### config.mk
export PLATFORM = asap7
export DESIGN_NAME = score_sched_flat
export DESIGN_NICKNAME = d
export VERILOG_FILES = /design/src/rtl/score_sched_if.sv /design/src/rtl/score_sched.sv /design/src/flat_wrapper.sv
export SDC_FILE = /design/constraint.sdc
export NUM_CORES = 1
export LEC_CHECK = 0
export BUFFER_PORTS_ARGS = -buffer_cell BUFx4_ASAP7_75t_R
export CORE_UTILIZATION = 54
export CORNER = WC
export DETAILED_ROUTE_END_ITERATION = 16
export PLACE_DENSITY = 0.75
export REMOVE_ABC_BUFFERS = 1
export SYNTH_ARGS = -nofsm -noshare
export SYNTH_HDL_FRONTEND = slang
export SYNTH_SLANG_ARGS = --single-unit
### constraint.sdc
# times in ps, capacitances in fF
create_clock -name clk -period 1025 [get_ports clk]
set_input_delay 102.5 -clock clk [delete_from_list [all_inputs] [get_ports clk]]
set_output_delay 102.5 -clock clk [all_outputs]
set_load 2 [all_outputs]
### src/rtl/score_sched_if.sv
// Handshake bundle between the game logic / display shifter and score_sched.
// The master drives events and the shifter busy line; the slave is the scheduler.
interface score_sched_if;
  logic        hit;
  logic [1:0]  lineCount;
  logic        clear;
  logic        disp_busy;
  logic        disp_start;
  logic [11:0] score;
  logic        busy;
  logic [2:0]  pending;
  logic        dropped;
  logic        sat;

  modport master (
    output hit, lineCount, clear, disp_busy,
    input  disp_start, score, busy, pending, dropped, sat
  );

  modport slave (
    input  hit, lineCount, clear, disp_busy,
    output disp_start, score, busy, pending, dropped, sat
  );
endinterface

### src/rtl/score_sched.sv
// Queues line-clear events, adds their points to a saturating 3-digit BCD score one
// unit per clock, and issues exactly one display refresh per update or clear.
module score_sched #(
  parameter int          FIFO_DEPTH = 4,
  parameter logic [11:0] SAT_VALUE  = 12'h999
) (
  input  logic         clk,
  input  logic         rst,
  score_sched_if.slave bus
);
  localparam int PTR_W = (FIFO_DEPTH > 1) ? $clog2(FIFO_DEPTH) : 1;
  localparam int CNT_W = PTR_W + 1;

  typedef enum logic [2:0] {IDLE, ADD, REQ, START, WAIT} state_e;

  state_e           state_q, state_d;
  logic [3:0]       mem_q [FIFO_DEPTH];
  logic [3:0]       mem_wdata_d;
  logic [PTR_W-1:0] wr_ptr_q, wr_ptr_d, rd_ptr_q, rd_ptr_d;
  logic [CNT_W-1:0] count_q, count_d;
  logic             clr_pend_q, clr_pend_d;
  logic [3:0]       remaining_q, remaining_d;
  logic             wait_first_q, wait_first_d;
  logic [11:0]      score_q, score_d;
  logic             sat_q, sat_d;
  logic             dropped_q, dropped_d;
  logic             disp_start_q, disp_start_d;
  logic             busy_q, busy_d;

  logic             fifo_full, fifo_empty, push, pop, service_clr;
  logic [12:0]      inc;

  function automatic logic [3:0] points_of(input logic [1:0] lc);
    case (lc)
      2'd0:    return 4'd1;
      2'd1:    return 4'd3;
      2'd2:    return 4'd5;
      default: return 4'd8;
    endcase
  endfunction

  // Ripple +1 through the three digits; any digit at 9 (or corrupt above it) wraps to 0.
  function automatic logic [11:0] bcd_inc(input logic [11:0] v);
    logic [11:0] r;
    logic        carry;
    r     = v;
    carry = 1'b1;
    for (int i = 0; i < 3; i++) begin
      if (carry) begin
        if (r[4*i +: 4] >= 4'd9) begin
          r[4*i +: 4] = 4'd0;
        end else begin
          r[4*i +: 4] = r[4*i +: 4] + 4'd1;
          carry       = 1'b0;
        end
      end
    end
    return r;
  endfunction

  // Returns {blocked, next score}; packed BCD orders the same as binary.
  function automatic logic [12:0] bcd_inc_sat(input logic [11:0] v);
    if (v >= SAT_VALUE) return {1'b1, v};
    return {1'b0, bcd_inc(v)};
  endfunction

  assign fifo_full   = (count_q == CNT_W'(FIFO_DEPTH));
  assign fifo_empty  = (count_q == '0);
  assign service_clr = (state_q == IDLE) && clr_pend_q;
  assign pop         = (state_q == IDLE) && !clr_pend_q && !fifo_empty && !bus.clear;
  assign push        = bus.hit && !bus.clear && (!fifo_full || pop);
  assign mem_wdata_d = points_of(bus.lineCount);
  assign inc         = bcd_inc_sat(score_q);

  // ---- event queue ----
  always_comb begin
    wr_ptr_d  = wr_ptr_q;
    rd_ptr_d  = rd_ptr_q;
    count_d   = count_q;
    dropped_d = bus.hit && !bus.clear && fifo_full && !pop;
    if (bus.clear) begin
      wr_ptr_d = '0;
      rd_ptr_d = '0;
      count_d  = '0;
    end else begin
      if (push) wr_ptr_d = wr_ptr_q + PTR_W'(1);
      if (pop)  rd_ptr_d = rd_ptr_q + PTR_W'(1);
      case ({push, pop})
        2'b10:   count_d = count_q + CNT_W'(1);
        2'b01:   count_d = count_q - CNT_W'(1);
        default: count_d = count_q;
      endcase
    end
  end

  always_ff @(posedge clk) begin
    if (push) mem_q[wr_ptr_q] <= mem_wdata_d;
  end

  // ---- FSM: state register ----
  always_ff @(posedge clk or negedge rst) begin
    if (!rst) state_q <= IDLE;
    else      state_q <= state_d;
  end

  // ---- FSM: next state ----
  always_comb begin
    state_d = state_q;
    case (state_q)
      IDLE:  if (clr_pend_q) state_d = REQ;
             else if (pop)   state_d = ADD;
      ADD:   if (bus.clear)               state_d = IDLE;
             else if (remaining_q <= 4'd1) state_d = REQ;
      REQ:   if (!bus.disp_busy) state_d = START;
      START: state_d = WAIT;
      WAIT:  if (!wait_first_q && !bus.disp_busy) state_d = IDLE;
      default: state_d = IDLE;
    endcase
  end

  // ---- FSM: outputs (registered from the next state) ----
  always_comb begin
    disp_start_d = (state_d == START);
    busy_d       = (state_d != IDLE);
  end

  // ---- score datapath and bookkeeping ----
  always_comb begin
    score_d      = score_q;
    sat_d        = sat_q;
    remaining_d  = remaining_q;
    wait_first_d = (state_q == START);
    clr_pend_d   = clr_pend_q;
    if (service_clr) begin
      score_d = '0;
      sat_d   = 1'b0;
    end
    if (pop) remaining_d = mem_q[rd_ptr_q];
    // A clear arriving mid-add abandons the remaining increments.
    if ((state_q == ADD) && !bus.clear) begin
      score_d     = inc[11:0];
      remaining_d = remaining_q - 4'd1;
      if (inc[12]) sat_d = 1'b1;
    end
    if (bus.clear)        clr_pend_d = 1'b1;
    else if (service_clr) clr_pend_d = 1'b0;
  end

  always_ff @(posedge clk or negedge rst) begin
    if (!rst) begin
      wr_ptr_q     <= '0;
      rd_ptr_q     <= '0;
      count_q      <= '0;
      clr_pend_q   <= 1'b0;
      remaining_q  <= '0;
      wait_first_q <= 1'b0;
      score_q      <= '0;
      sat_q        <= 1'b0;
      dropped_q    <= 1'b0;
      disp_start_q <= 1'b0;
      busy_q       <= 1'b0;
    end else begin
      wr_ptr_q     <= wr_ptr_d;
      rd_ptr_q     <= rd_ptr_d;
      count_q      <= count_d;
      clr_pend_q   <= clr_pend_d;
      remaining_q  <= remaining_d;
      wait_first_q <= wait_first_d;
      score_q      <= score_d;
      sat_q        <= sat_d;
      dropped_q    <= dropped_d;
      disp_start_q <= disp_start_d;
      busy_q       <= busy_d;
    end
  end

  assign bus.disp_start = disp_start_q;
  assign bus.score      = score_q;
  assign bus.busy       = busy_q;
  assign bus.pending    = 3'(count_q);
  assign bus.dropped    = dropped_q;
  assign bus.sat        = sat_q;
endmodule

### src/flat_wrapper.sv
// flat-port wrapper written by rule: the top's interface ports become plain ports
module score_sched_flat 
#(
  parameter int          FIFO_DEPTH = 4,
  parameter logic [11:0] SAT_VALUE  = 12'h999
)
  (clk, rst, bus_hit, bus_lineCount, bus_clear, bus_disp_busy, bus_disp_start, bus_score, bus_busy, bus_pending, bus_dropped, bus_sat);
  score_sched_if bus_i ();
  input  logic clk;
  input  logic rst;
  input wire logic [$bits(bus_i.hit)-1:0] bus_hit;
  input wire logic [$bits(bus_i.lineCount)-1:0] bus_lineCount;
  input wire logic [$bits(bus_i.clear)-1:0] bus_clear;
  input wire logic [$bits(bus_i.disp_busy)-1:0] bus_disp_busy;
  output wire logic [$bits(bus_i.disp_start)-1:0] bus_disp_start;
  output wire logic [$bits(bus_i.score)-1:0] bus_score;
  output wire logic [$bits(bus_i.busy)-1:0] bus_busy;
  output wire logic [$bits(bus_i.pending)-1:0] bus_pending;
  output wire logic [$bits(bus_i.dropped)-1:0] bus_dropped;
  output wire logic [$bits(bus_i.sat)-1:0] bus_sat;
  assign bus_i.hit = bus_hit;
  assign bus_i.lineCount = bus_lineCount;
  assign bus_i.clear = bus_clear;
  assign bus_i.disp_busy = bus_disp_busy;
  assign bus_disp_start = bus_i.disp_start;
  assign bus_score = bus_i.score;
  assign bus_busy = bus_i.busy;
  assign bus_pending = bus_i.pending;
  assign bus_dropped = bus_i.dropped;
  assign bus_sat = bus_i.sat;
  score_sched #(.FIFO_DEPTH(FIFO_DEPTH), .SAT_VALUE(SAT_VALUE)) u_core (.clk(clk), .rst(rst), .bus(bus_i));
endmodule
Word level (Yosys, flattened, before mapping). Memory sizes are Yosys's and may differ from the RTL's. Index checks and enable logic that the tools add are counted.

Flip-flop bits (word level): 32. Latch bits: 0. Bits in writable memories: 16. ROM bits: 0. Word-level logic and storage cells: 110. Memories kept: 1.

Memory list: u_core.mem_q (words 4, bits a word 4, rd ports 1, clocked after Yosys merged registers in 0, write ports 1, line score_sched.sv:17) `logic [3:0] mem_q [FIFO_DEPTH];`.

Add/subtract/negate cells: 8. $mul: 0. Divide/modulo/power cells: 0. Order comparisons: 5. Equal/unequal tests: 13. Shift-type cells: 0. Multiplexer cells: 38. Bitwise logic cells: 0. Reductions and logical operators: 31.

Operator list (number): $mux W4 (7); $mux W13 (2); $mux W12 (2); $mux W3 (7); $pmux W3 S5 (1); $mux W1 (13); $add A4 B1 Y4 const B (3); $ge A12 B12 Y1 const B (1); $ge A4 B4 Y1 const B (3); $pmux W4 S3 (1); $logic_and A1 B1 Y1 (10); $reduce_bool A2 Y1 (5); $eq A3 B2 Y1 const B (3); $mux W2 (4); $logic_not A1 Y1 (7); $eq A3 B3 Y1 const B (2); $logic_not A3 Y1 (2); $ne A3 B1 Y1 const B (2); $pmux W3 S2 (1); $reduce_and A3 Y1 (2); $reduce_bool A3 Y1 (2); $add A2 B1 Y2 const B (2); $eq A2 B1 Y1 const B (2); $eq A2 B2 Y1 const B (2); 9 further kinds (9).

Longest topological paths before layout. Gate-level depths: netlist of the first run.

Depth after elaboration: 9. Mapped depth: 8.

Worst setup path after synthesis of the first run. Ideal clock, no wire load.

Path kind: flip-flop to flip-flop. Start: register u_core.state_q[2]. End: register u_core.score_q[6] (netlist: u_core.bus.score[6]). Setup time: 10.6 ps. Arrival: 446.8 ps. Slack: 567.6 ps. Stages on the path, launching flop included: 7. Clock period less this slack: 457.4 ps. Cell sequence: DFFASRHQNx1 INVx1 OR5x1 OR4x2 OR4x1 OA211x2 BUFx6f.

Cells in the longest elaborated chain, start to end: 4. Elaborated cells between the ends (all ways): 9. Those cells by class: 3 x eq/ne; 1 x mux; 5 x reduce/logical.

Ends and longest elaborated chain: start, declared (line score_sched.sv:16) `state_e state_q, state_d;`; start signal, assigned (line score_sched.sv:103) `else state_q <= state_d;`; $eq A3 B1 Y1 or $logic_not A3 Y1 (tied branches) (line score_sched.sv:140, score_sched.sv:69); $logic_and A1 B1 Y1, on equally long branches (line score_sched.sv:140, score_sched.sv:69); $ne A3 B1 Y1 (no source line), or another cell as far along; $reduce_and A3 Y1 (no source line); end signal, assigned (line score_sched.sv:169) `score_q <= score_d;`; end, declared (line score_sched.sv:24) `logic [11:0] score_q, score_d;`.

Several ways; a longest one is shown, not always the timed one. A chain may end at the register's enable or synchronous reset.

Worst setup path in the final report of the first run. Same ends and word-level chain as after synthesis.

==> out/summary.txt, run 1 <==
CTS tree: built
Mapped Area: 39.8 sq um
DR vias: 2766
#FFs+latches synth: 48
input/output buffers: 25
worst path cell trace: INVx1 > OR5x1 > OR4x2 > OR4x1 > OA211x2
CP endpoint: u_core.bus.score[6]
GP Congestion: 0.556
P per Cell Area: 2900 mW/mm^2
Synth Area per Inst: 0.131 sq um
final hold violations: 0
DRT Pass-1 Iters: 3
CTS buffer count: 5
first-pass GRT wire length: 1.13 mm
number of global-route vias before repair: 2586
Worst-Margin Slew: 199 ps
CP startpoint: u_core.state_q[2]
max-slew violations: 0
CTS sink count: 48
cts repair resizes: 0
clock skew: 9.91 ps
Synth cell types: 34
f_max: 2.12 GHz
width of the die: 10.6 microns
DPL Wire Length: 498 microns
Combinational Power Share: 34.2%
grt ovf: 0
Mapped Cells: 304
DRC Markers: 0
I/O pins: 26
GR Util All Layers: 7.66%
Reg area: 16.8 sq um
Antenna diodes: 0
drt total wl: 665 microns
fillcell total: 427
Leakage: 501 nW
Max Cap Violations: 0
Root Driver: BUFx2
Total Neg Setup Slack: 0 ps
Slowest-stage cell, CP: DFFASRHQNx1
Nets: 353
worst skew pair latency: 86 ps
crit end category: register
Area growth syn-to-layout: 11.5%
Clk pwr share: 15.5%
Post-Place Worst Slack: 530 ps
switch share: 35.8%
Crit Path Max Fanout: 7
WP data arrival: 553 ps
multi-input logic area: 19.1 sq um
CP max stage delay: 134 ps
FF-to-FF Start: u_core.state_q[2]
area share of the largest cell type after synthesis: 30.5%
CTS hold repair buffers: 0
effective utilization at floorplan: 55.7%
1st-iter DRT viols: 104
Final Cycle Share: 45.9%
maximum VDD drop: 0.724 mV
Antenna Violating Nets Remaining: 0
Rel. slew slack: 37.8%
register area share after synthesis: 42.2%
Setup Fix Bufs, Post-CTS: 0
unrepaired setup endpoints after global routing: no
Worst-path clk slew: 68 ps
site row count: 31
final setup vio count: 0
CP Launch Type: register
layout cell share with drive strength beyond 1: 24.8%
die area: 112 sq um
largest net degree at the start of global routing: 33
cell taking the most area after synthesis: DFFASRHQNx1
sequential share of power: 50.3%
Synth Warn #: 1
routed length per instance: 1.63 microns
Final Power: 0.129 mW
CTS HTree Levels: 2
FF-to-FF End: u_core.bus.score[6]
CTS max path bufs: 2
status: finished, final reports clean
Core Region: 71.4 sq um
vias per std cell: 6.76
worst reg-to-reg setup slack: 554 ps
Req. time, crit path: 1107 ps
internal power: 0.0821 mW
Reg2Reg Depth: 5
synth top area cells: DFFASRHQNx1, DFFHQNx1, AO21x1
Worst Hold Class: input pin to asynchronous set/reset pin
Die Y: 10.6 microns
critical setup path kind: register to register
NetSw: 0.0460 mW
Setup WS post-layout: 554 ps
Final Critical Period: 471 ps
==> cells in the final DEF (no fill, tap or decap), types with 3 or more instances in the layout <==
cell	n
OR4x1	11
OR2x2	3
NAND2x1	14
OA211x2	21
OAI21x1	7
AO21x1	32
OA21x2	11
AND2x2	9
DFFHQNx1	16
AO32x1	3
OR3x1	8
BUFx4	25
OR4x2	3
INVx1	48
NOR2x1	18
AOI21x1	5
AND4x1	6
BUFx2	5
AND5x1	3
AND3x1	16
TIEHIx1	32
DFFASRHQNx1	32
==> worst min-delay path by stage <==
stage                       start                   end  slack (ps)  cells after the start
2_1_floorplan                 rst       u_core.bus.busy          74                      0
5_1_grt                       rst    u_core.wr_ptr_q[1]          22                      1
3_5_place_dp   u_core.mem_q[3][3]    u_core.mem_q[3][3]          79                      1
4_1_cts                       rst  u_core.bus.score[10]          25                      1
6_report                      rst    u_core.wr_ptr_q[1]          25                      1
3_3_place_gp   u_core.mem_q[3][3]    u_core.mem_q[3][3]          76                      1
==> synth_stat cells, drive strengths merged <==
library cell  number
NOR3               2
OAI22              2
AO31               2
AOI21              5
OR2                3
OAI21              7
AOI211             1
OR3                8
BUF               21
NAND2             14
AO32               3
INV               48
AND4               6
OA21              11
XNOR2              1
AND2               9
OR4               14
AO221              2
NOR2              18
TIEHI              1
NAND3              1
AND5               3
OA211             21
AO22               1
AO21              32
DFFASRHQN         32
OA22               2
OR5                1
AND3              16
DFFHQN            16
XOR2               1
==> logic make-up (layout without fill, tap and decap cells) <==
kind of cell	after synthesis	count (layout)	synth area share [%]
buf+inv	69	81	9.75
flops	48	48	42.2
simple gates	95	95	22.6
compound gates	89	89	24.6
xor+xnor	2	2	0.806
other cells	1	32	0.110
==> critical path, delay by kind of cell, from the launching register on <==
family	cells	cell delay (ps)
flip-flops	1	134
AO/OA/AOI/OAI	1	54
buffers and inverters	1	43
AND/OR/NAND/NOR	3	236
==> metal layers <==
metal	global-route usage (%)	routed length, microns	vias up
M1	-	-	1100
M2	17.5	266	1516
M3	15.9	339	134
M4	1.97	48	16
M5	1.71	11	0
M6	0	0	0
M7	0	0	-
==> power groups by stage <==
stage / combinational (mW) / sequential [mW] / clock [mW]
2_1_floorplan: 0.0365 / 0.0644 / 0
3_3_place_gp: 0.0434 / 0.0657 / 0
3_5_place_dp: 0.0437 / 0.0659 / 0
4_1_cts: 0.0439 / 0.0647 / 0.0203
5_1_grt: 0.0465 / 0.0657 / 0.0217
6_report: 0.0440 / 0.0647 / 0.0199
==> sequential cells by signal (all words and copies together), names as in the netlist <==
| signal | flops |
|---|---|
| u_core.mem_q | 16 |
| u_core.bus.score | 12 |
| u_core.remaining_q | 4 |
| u_core.bus.pending | 3 |
| u_core.state_q | 3 |
| u_core.rd_ptr_q | 2 |
| u_core.wr_ptr_q | 2 |
| u_core.bus.busy | 1 |
| u_core.bus.disp_start | 1 |
| u_core.bus.dropped | 1 |
| u_core.bus.sat | 1 |
| u_core.clr_pend_q | 1 |
| u_core.wait_first_q | 1 |
==> through the flow <==
| stage | area, sq um | util [%] | hold slack, ps | cells |
|---|---|---|---|---|
| final | 44.4 | 62.1 | 25.3 | 409 |
| after global routing | 44.4 | 62.1 | 21.7 | 409 |
| after CTS | 44.4 | 62.1 | 25.1 | 409 |
| after detailed placement | 43.7 | 61.2 | 78.5 | 401 |
| after global placement | 43.7 | 61.2 | 76.2 | 401 |
| after floorplan | 39.4 | - | 74.3 | 314 |
==> final cells by class <==
type / count / share of cell area [%]
Inverter: 48 / 4.73
Tap cell: 62 / 4.08
Multi-Input combinational cell: 186 / 43.0
Clock buffer: 6 / 1.08
Timing Repair Buffer: 25 / 5.75
Tie cell: 32 / 3.16
Clock inverter: 2 / 0.329
Sequential cell: 48 / 37.9
Power figures use the tool's default switching activity.
==> run 2: changes to the inputs <==
- ABC_AREA: unset -> 1
- PLACE_DENSITY: 0.75 -> 0.78
- clock period: 1025 -> 390 ps (I/O delays scaled with it)
==> out/summary.txt, run 2 <==
status: finished, violations left
failing checks: negative setup slack
Clk pwr share: 13.0% (-2.5 points)
number of global-route vias before repair: 2880 (+11%)
adder-cell area share of the yosys netlist: 0% (unchanged)
register area share after synthesis: 39.8% (-2.5 points)
#FFs+latches synth: 48 (unchanged)
Core Region: 76.0 sq um (+6.5%)
Crit Path Max Fanout: 4 (-3)
Async SR Flop Fraction: 66.7% (unchanged)
worst reg-to-reg setup slack: -23 ps (-578 ps)
CTS buffer count: 5 (unchanged)
Die Y: 10.8 microns (+2.5%)
Worst-path clk slew: 68 ps (about the same)
clock skew: 9.57 ps (-0.338 ps)
Reg2Reg Depth: 8 (+3)
DRT Pass-1 Iters: 3 (unchanged)
Combinational Power Share: 50.6% (+16 points)
grt ovf: 0 (unchanged)
most frequent cell on the critical path: OAI21x1
CP Launch Type: register
Placed Cells: 485 (+21%)
DRC Markers: 0 (unchanged)
CP max stage delay: 127 ps (-7 ps)
CP bufs+invs: 2 (+1)
NetSw: 0.173 mW (+280%)
Final Critical Period: 413 ps (-57.4 ps)
Synth Area per Inst: 0.131 sq um (about the same)
FF-to-FF Start: u_core.state_q[2]
Reg with most FFs: u_core.mem_q
CP startpoint: u_core.state_q[2]
internal power: 0.251 mW (+210%)
Mapped Area: 42.3 sq um (+6.2%)
I/O pins: 26 (unchanged)
CTS HTree Levels: 2 (unchanged)
Leakage: 663 nW (+33%)
Nets: 450 (+27%)
GR Util All Layers: 8.18% (+0.52 points)
DR vias: 3088 (+12%)
DPL Wire Length: 585 microns (+17%)
final setup vio count: 30 (+30)
max-slew violations: 0 (unchanged)
Root Driver: BUFx2
CP endpoint: u_core.bus.score[11]
commonest non-fill, non-tap cell in the layout: INVx1
CTS sink count: 48 (unchanged)
Antenna Violating Nets Remaining: 0 (unchanged)
most frequent cell after synthesis: INVx1
Mapped Cells: 323 (+6.3%)
FF-to-FF End: u_core.bus.score[11]
sequential share of power: 36.4% (-14 points)
Synth cell types: 30 (-12%)
complex-gate fraction of the synthesized area: 27.5% (+3.0 points)
largest net degree at the start of global routing: 33 (unchanged)
Worst Hold Class: input pin to register
Slowest-stage cell, CP: DFFASRHQNx1
Area growth syn-to-layout: 28.1%
switch share: 40.7% (+5.0 points)
site row count: 32 (+3.2%)
drt total wl: 760 microns (+14%)
P per Cell Area: 7840 mW/mm^2 (+170%)
synth top area cells: DFFASRHQNx1, OAI21x1, DFFHQNx1
max FFs per register: 16 (unchanged)
input/output buffers: 25 (unchanged)
first-pass GRT wire length: 1.29 mm (+15%)
area share of the largest cell type after synthesis: 28.7% (-1.8 points)
GP Congestion: 0.548 (-1.3%)
vias per std cell: 6.08 (-10%)
effective utilization at floorplan: 55.6% (-0.16 points)
layout cell share with drive strength beyond 1: 34.5% (+9.7 points)
CTS max path bufs: 2 (unchanged)
crit end category: register
WP data arrival: 472 ps (-81 ps)
width of the die: 10.8 microns (+2.5%)
Req. time, crit path: 449 ps (-658 ps)
Final Power: 0.424 mW (+230%)
maximum VDD drop: 2.86 mV (+300%)
1st-iter DRT viols: 26 (-75%)
unrepaired setup endpoints after global routing: yes
worst skew pair latency: 85 ps (about the same)
cell taking the most area after synthesis: DFFASRHQNx1
critical path depth in cells: 8 (+3)
critical path's top delay family: flip-flops
Synth Warn #: 1 (unchanged)
routed length per instance: 1.50 microns (-8.0%)
post-synthesis simple-gate area fraction: 22.3% (-0.25 points)
main combinational cell family by area after synthesis: compound AO/OA/AOI/OAI gates
Rel. slew slack: 32.8% (-5.0 points)
f_max: 2.42 GHz (+14%)
critical setup path kind: register to register
Post-synth top cells: INVx1, OAI21x1, AO21x1, DFFASRHQNx1, NOR2x1
final hold violations: 0 (unchanged)
Top FF cell, synth: DFFASRHQNx1
XOR/XNOR share of the synthesized area: 2.28% (+1.5 points)
Max Cap Violations: 0 (unchanged)
worst path cell trace: INVx1 > NOR2x2 > AND2x4 > OAI21x1 > OAI21x1 > BUFx3 > AO21x1 > NAND2x2
Antenna diodes: 0 (unchanged)
Final Cycle Share: 106% (+60 points)
Setup WS post-layout: -23.5 ps (-578 ps)
most frequent cells in the layout: INVx1, OAI21x1, BUFx2
Post-Layout Cell Count: 508 (+24%)
Worst-Margin Slew: 215 ps (+16.0 ps)
die area: 118 sq um (+5.0%)
CTS tree: built
==> run 2: cell count changes after synthesis, moves of 6 or more <==
cell	change
NAND2x2	+8
AND4x1	-6
AND3x1	-8
OA211x2	-20
OR4x1	-11
NAND2x1	+6
OAI21x1	+48
INVx1	+12
BUFx2	-13
==> run 2: cell families after synthesis <==
logic type	after synthesis
other	1
xor gates and xnor gates	6
DFF	48
and+or+nand+nor	90
buffers and inverters	71
AOI/OAI and AO/OA	107
==> run 2: timing repair <==
item,4_1_cts,5_1_grt
resized for setup,14,14
pin swaps,18,9
endpoints found under the hold margin,35,0
setup endpoints to repair,37,43
setup buffers,8,2
hold buffers,4,0
cloned,1,1
==> run 2: cell type report <==
class / count / area, sq um
timing repair buffer: 85 / 7.54
tie: 32 / 1.40
clock buffer: 8 / 0.671
fill: 391 / 21.9
sequential: 48 / 16.8
tap: 64 / 1.87
multi-input combinational: 205 / 22.8
inverter: 66 / 3.06
==> run 2: power groups by stage <==
| stage | logic (mW) | registers, mW | clock network (mW) |
|---|---|---|---|
| floorplan | 0.142 | 0.160 | 0 |
| global placement | 0.194 | 0.157 | 0 |
| detailed placement | 0.197 | 0.158 | 0 |
| CTS | 0.211 | 0.154 | 0.0550 |
| global route | 0.227 | 0.156 | 0.0582 |
| finish | 0.215 | 0.154 | 0.0550 |
==> run 2: how the worst min path moves through the flow <==
| stage | start | to | slack (ps) | cells past startpoint |
|---|---|---|---|---|
| finish | bus_lineCount[0] | u_core.mem_q[0][2] | 8 | 3 |
| global route | bus_lineCount[0] | u_core.mem_q[0][2] | 3 | 3 |
| CTS | bus_lineCount[0] | u_core.mem_q[2][2] | 8 | 3 |
| detailed placement | rst | u_core.wr_ptr_q[1] | 70 | 1 |
| global placement | rst | u_core.wr_ptr_q[1] | 69 | 1 |
| floorplan | rst | u_core.bus.busy | 11 | 0 |
==> run 2: worst min-delay path, stage by stage <==
cell	delay, ps
BUFx4	29
OR2x2	39
OAI21x1	16
==> run 2: layer usage <==
layer | GRT usage (%) | up-vias | wire length, microns
M4 | 1.97 | 19 | 52
M1 | - | 1243 | -
M3 | 17.7 | 138 | 412
M6 | 0 | 0 | 0
M7 | 0 | - | 0
M5 | 1.53 | 0 | 13
M2 | 18.3 | 1688 | 281
==> run 2: metrics by stage <==
step	utilization (%)	cell area [sq um]	setup slack [ps]	hold WS (ps)	TNS [ps]
2_1_floorplan	-	43.2	-39.2	10.8	-932
3_3_place_gp	67.3	51.2	-12.8	69.1	-111
3_5_place_dp	67.3	51.2	-20.0	69.6	-242
4_1_cts	70.4	53.6	-20.3	8.03	-393
5_1_grt	71.2	54.1	-37.2	2.58	-735
6_report	71.2	54.1	-23.5	7.51	-304
==> run 3: changes to the inputs <==
- ABC_AREA: 1 -> 0
==> out/summary.txt, run 3 (synthesis gave the netlist of run 1 again) <==
status: finished, violations left
failing checks: negative setup slack
Setup WS post-layout: -20.4 ps (+3.06 ps)
input/output buffers: 25 (unchanged)
Max Cap Violations: 0 (unchanged)
Worst-Margin Slew: 220 ps (+5.04 ps)
largest net degree at the start of global routing: 33 (unchanged)
Req. time, crit path: 484 ps (+36 ps)
I/O pins: 26 (unchanged)
maximum VDD drop: 2.28 mV (-20%)
Crit Path Max Fanout: 6 (+2)
Antenna Violating Nets Remaining: 0 (unchanged)
1st-iter DRT viols: 70 (+170%)
crit end category: register
unrepaired setup endpoints after global routing: yes
Reg with most FFs: u_core.mem_q
layout cell share with drive strength beyond 1: 38.8% (+4.3 points)
Root Driver: BUFx2
FF-to-FF End: u_core.bus.score[6]
worst reg-to-reg setup slack: -20 ps (+3 ps)
Hold Crit Endpoint: u_core.bus.disp_start
drt total wl: 755 microns (-0.66%)
worst skew pair latency: 86 ps (about the same)
number of global-route vias before repair: 2952 (+2.5%)
Nets: 411 (-8.7%)
max-slew violations: 0 (unchanged)
Reg area: 16.8 sq um (unchanged)
final hold violations: 0 (unchanged)
grt ovf: 0 (unchanged)
Slowest-stage cell, CP: DFFASRHQNx1
CP bufs+invs: 0 (-2)
Rel. slew slack: 31.2% (-1.6 points)
DPL Wire Length: 559 microns (-4.5%)
M4 WL post-DR: 74 microns (+42%)
clock skew: 11.9 ps (+2.31 ps)
hold_ws: 10.7 ps (+3.17 ps)
Die Y: 10.6 microns (-2.4%)
critical path depth in cells: 5 (-3)
final core occ: 70.7% (-0.44 points)
Worst-path clk slew: 72 ps (+5 ps)
max FFs per register: 16 (unchanged)
Leakage: 630 nW (-5.1%)
vias per std cell: 6.54 (+7.6%)
Hold Crit Start: bus_disp_busy
first-pass GRT wire length: 1.30 mm (+0.15%)
worst path cell trace: AOI21x1 > OR5x1 > OR4x2 > OR4x1 > OA211x2
effective utilization at floorplan: 55.7% (+0.16 points)
critical setup path kind: register to register
Worst Hold Class: input pin to register
final setup vio count: 23 (-23%)
Post-Place Worst Slack: -27.6 ps (-7.61 ps)
WP data arrival: 505 ps (+33 ps)
critical path's top delay family: simple AND/OR/NAND/NOR gates
CP Launch Type: register
Antenna diodes: 0 (unchanged)
f_max: 2.44 GHz (+0.75%)
CP max stage delay: 125 ps (-2 ps)
Final Cycle Share: 105% (-0.78 points)
commonest non-fill, non-tap cell in the layout: BUFx2
GP Congestion: 0.569 (+3.8%)
CTS sink count: 48 (unchanged)
M3 wire len: 398 microns (-3.4%)
Core Region: 71.4 sq um (-6.1%)
FF-to-FF Start: u_core.bus.score[11]
DRT Pass-1 Iters: 3 (unchanged)
DR vias: 3055 (-1.1%)
multi-input logic area: 19.8 sq um (-13%)
P per Cell Area: 8040 mW/mm^2 (+2.7%)
Area growth syn-to-layout: 26.9%
CTS buffer count: 5 (unchanged)
site row count: 31 (-3.1%)
width of the die: 10.6 microns (-2.4%)
DRC Markers: 0 (unchanged)
CTS tree: built
CTS HTree Levels: 2 (unchanged)
CTS max path bufs: 2 (unchanged)
die area: 112 sq um (-4.8%)
WHS Path Cells: 4 (+1)
wl on M2: 269 microns (-4.3%)
Reg2Reg Depth: 5 (-3)
fillcell total: 367 (-6.1%)
routed length per instance: 1.62 microns (+8.1%)
most frequent cells in the layout: BUFx2, INVx1, AO21x1, DFFASRHQNx1, TIEHIx1
Final Critical Period: 410 ps (-3.06 ps)
GR Util All Layers: 8.78% (+0.60 points)
-- run 3: worst reg2reg max path, stage by stage (launching register included) --
cell	delay (ps)
DFFASRHQNx1	125
AOI21x1	23
OR5x1	77
OR4x2	79
OR4x1	60
OA211x2	54
-- run 3: power by group --
group,leakage [nW],total (mW),switching (mW),internal [mW]
Clock,26.4,0.0919,0.0377,0.0542
Combinational,489,0.149,0.0689,0.0801
Sequential,114,0.165,0.0244,0.140
-- run 3: layout make-up --
class / count / share of cell area [%]
clock buffer: 8 / 2.68
inverter: 48 / 4.21
multi-input combinational: 186 / 39.3
sequential: 48 / 33.3
tap: 62 / 3.58
tie: 32 / 2.77
timing repair buffer: 83 / 14.2
-- run 3: metrics by stage --
step	std cells	cell area, sq um	total power [mW]	TNS, ps
detailed placement	449	47.4	0.307	-154
global route	467	50.5	0.420	-540
floorplan	314	39.4	0.265	-159
CTS	464	50.2	0.404	-150
finish	467	50.5	0.406	-162
global placement	449	47.4	0.305	-86.0
-- run 3: how the worst max path moves through the flow --
stage                          from                  end  slack [ps]
4_1_cts        u_core.bus.score[11]  u_core.bus.score[6]         -19
6_report       u_core.bus.score[11]  u_core.bus.score[6]         -20
3_5_place_dp   u_core.bus.score[11]  u_core.bus.score[6]         -28
5_1_grt        u_core.bus.score[11]  u_core.bus.score[6]         -28
3_3_place_gp   u_core.bus.score[11]  u_core.bus.score[6]         -22
2_1_floorplan     u_core.state_q[2]  u_core.bus.score[6]         -41
-- run 3: layer usage --
metal | part of all wire (%) | global-route usage [%]
M7 | 0 | 0
M4 | 9.8 | 2.08
M2 | 36 | 19.6
M5 | 1.6 | 1.48
M6 | 0 | 0
M3 | 53 | 19.1
-- run 3: repair_timing --
action | in CTS | in global routing
pin swaps | 20 | 8
gates resized for setup | 16 | 6
endpoints found under the hold margin | 36 | 0
setup buffers | 2 | 3
cloned | 1 | 0
hold buffers | 4 | 0
endpoints found under the setup margin | 34 | 42
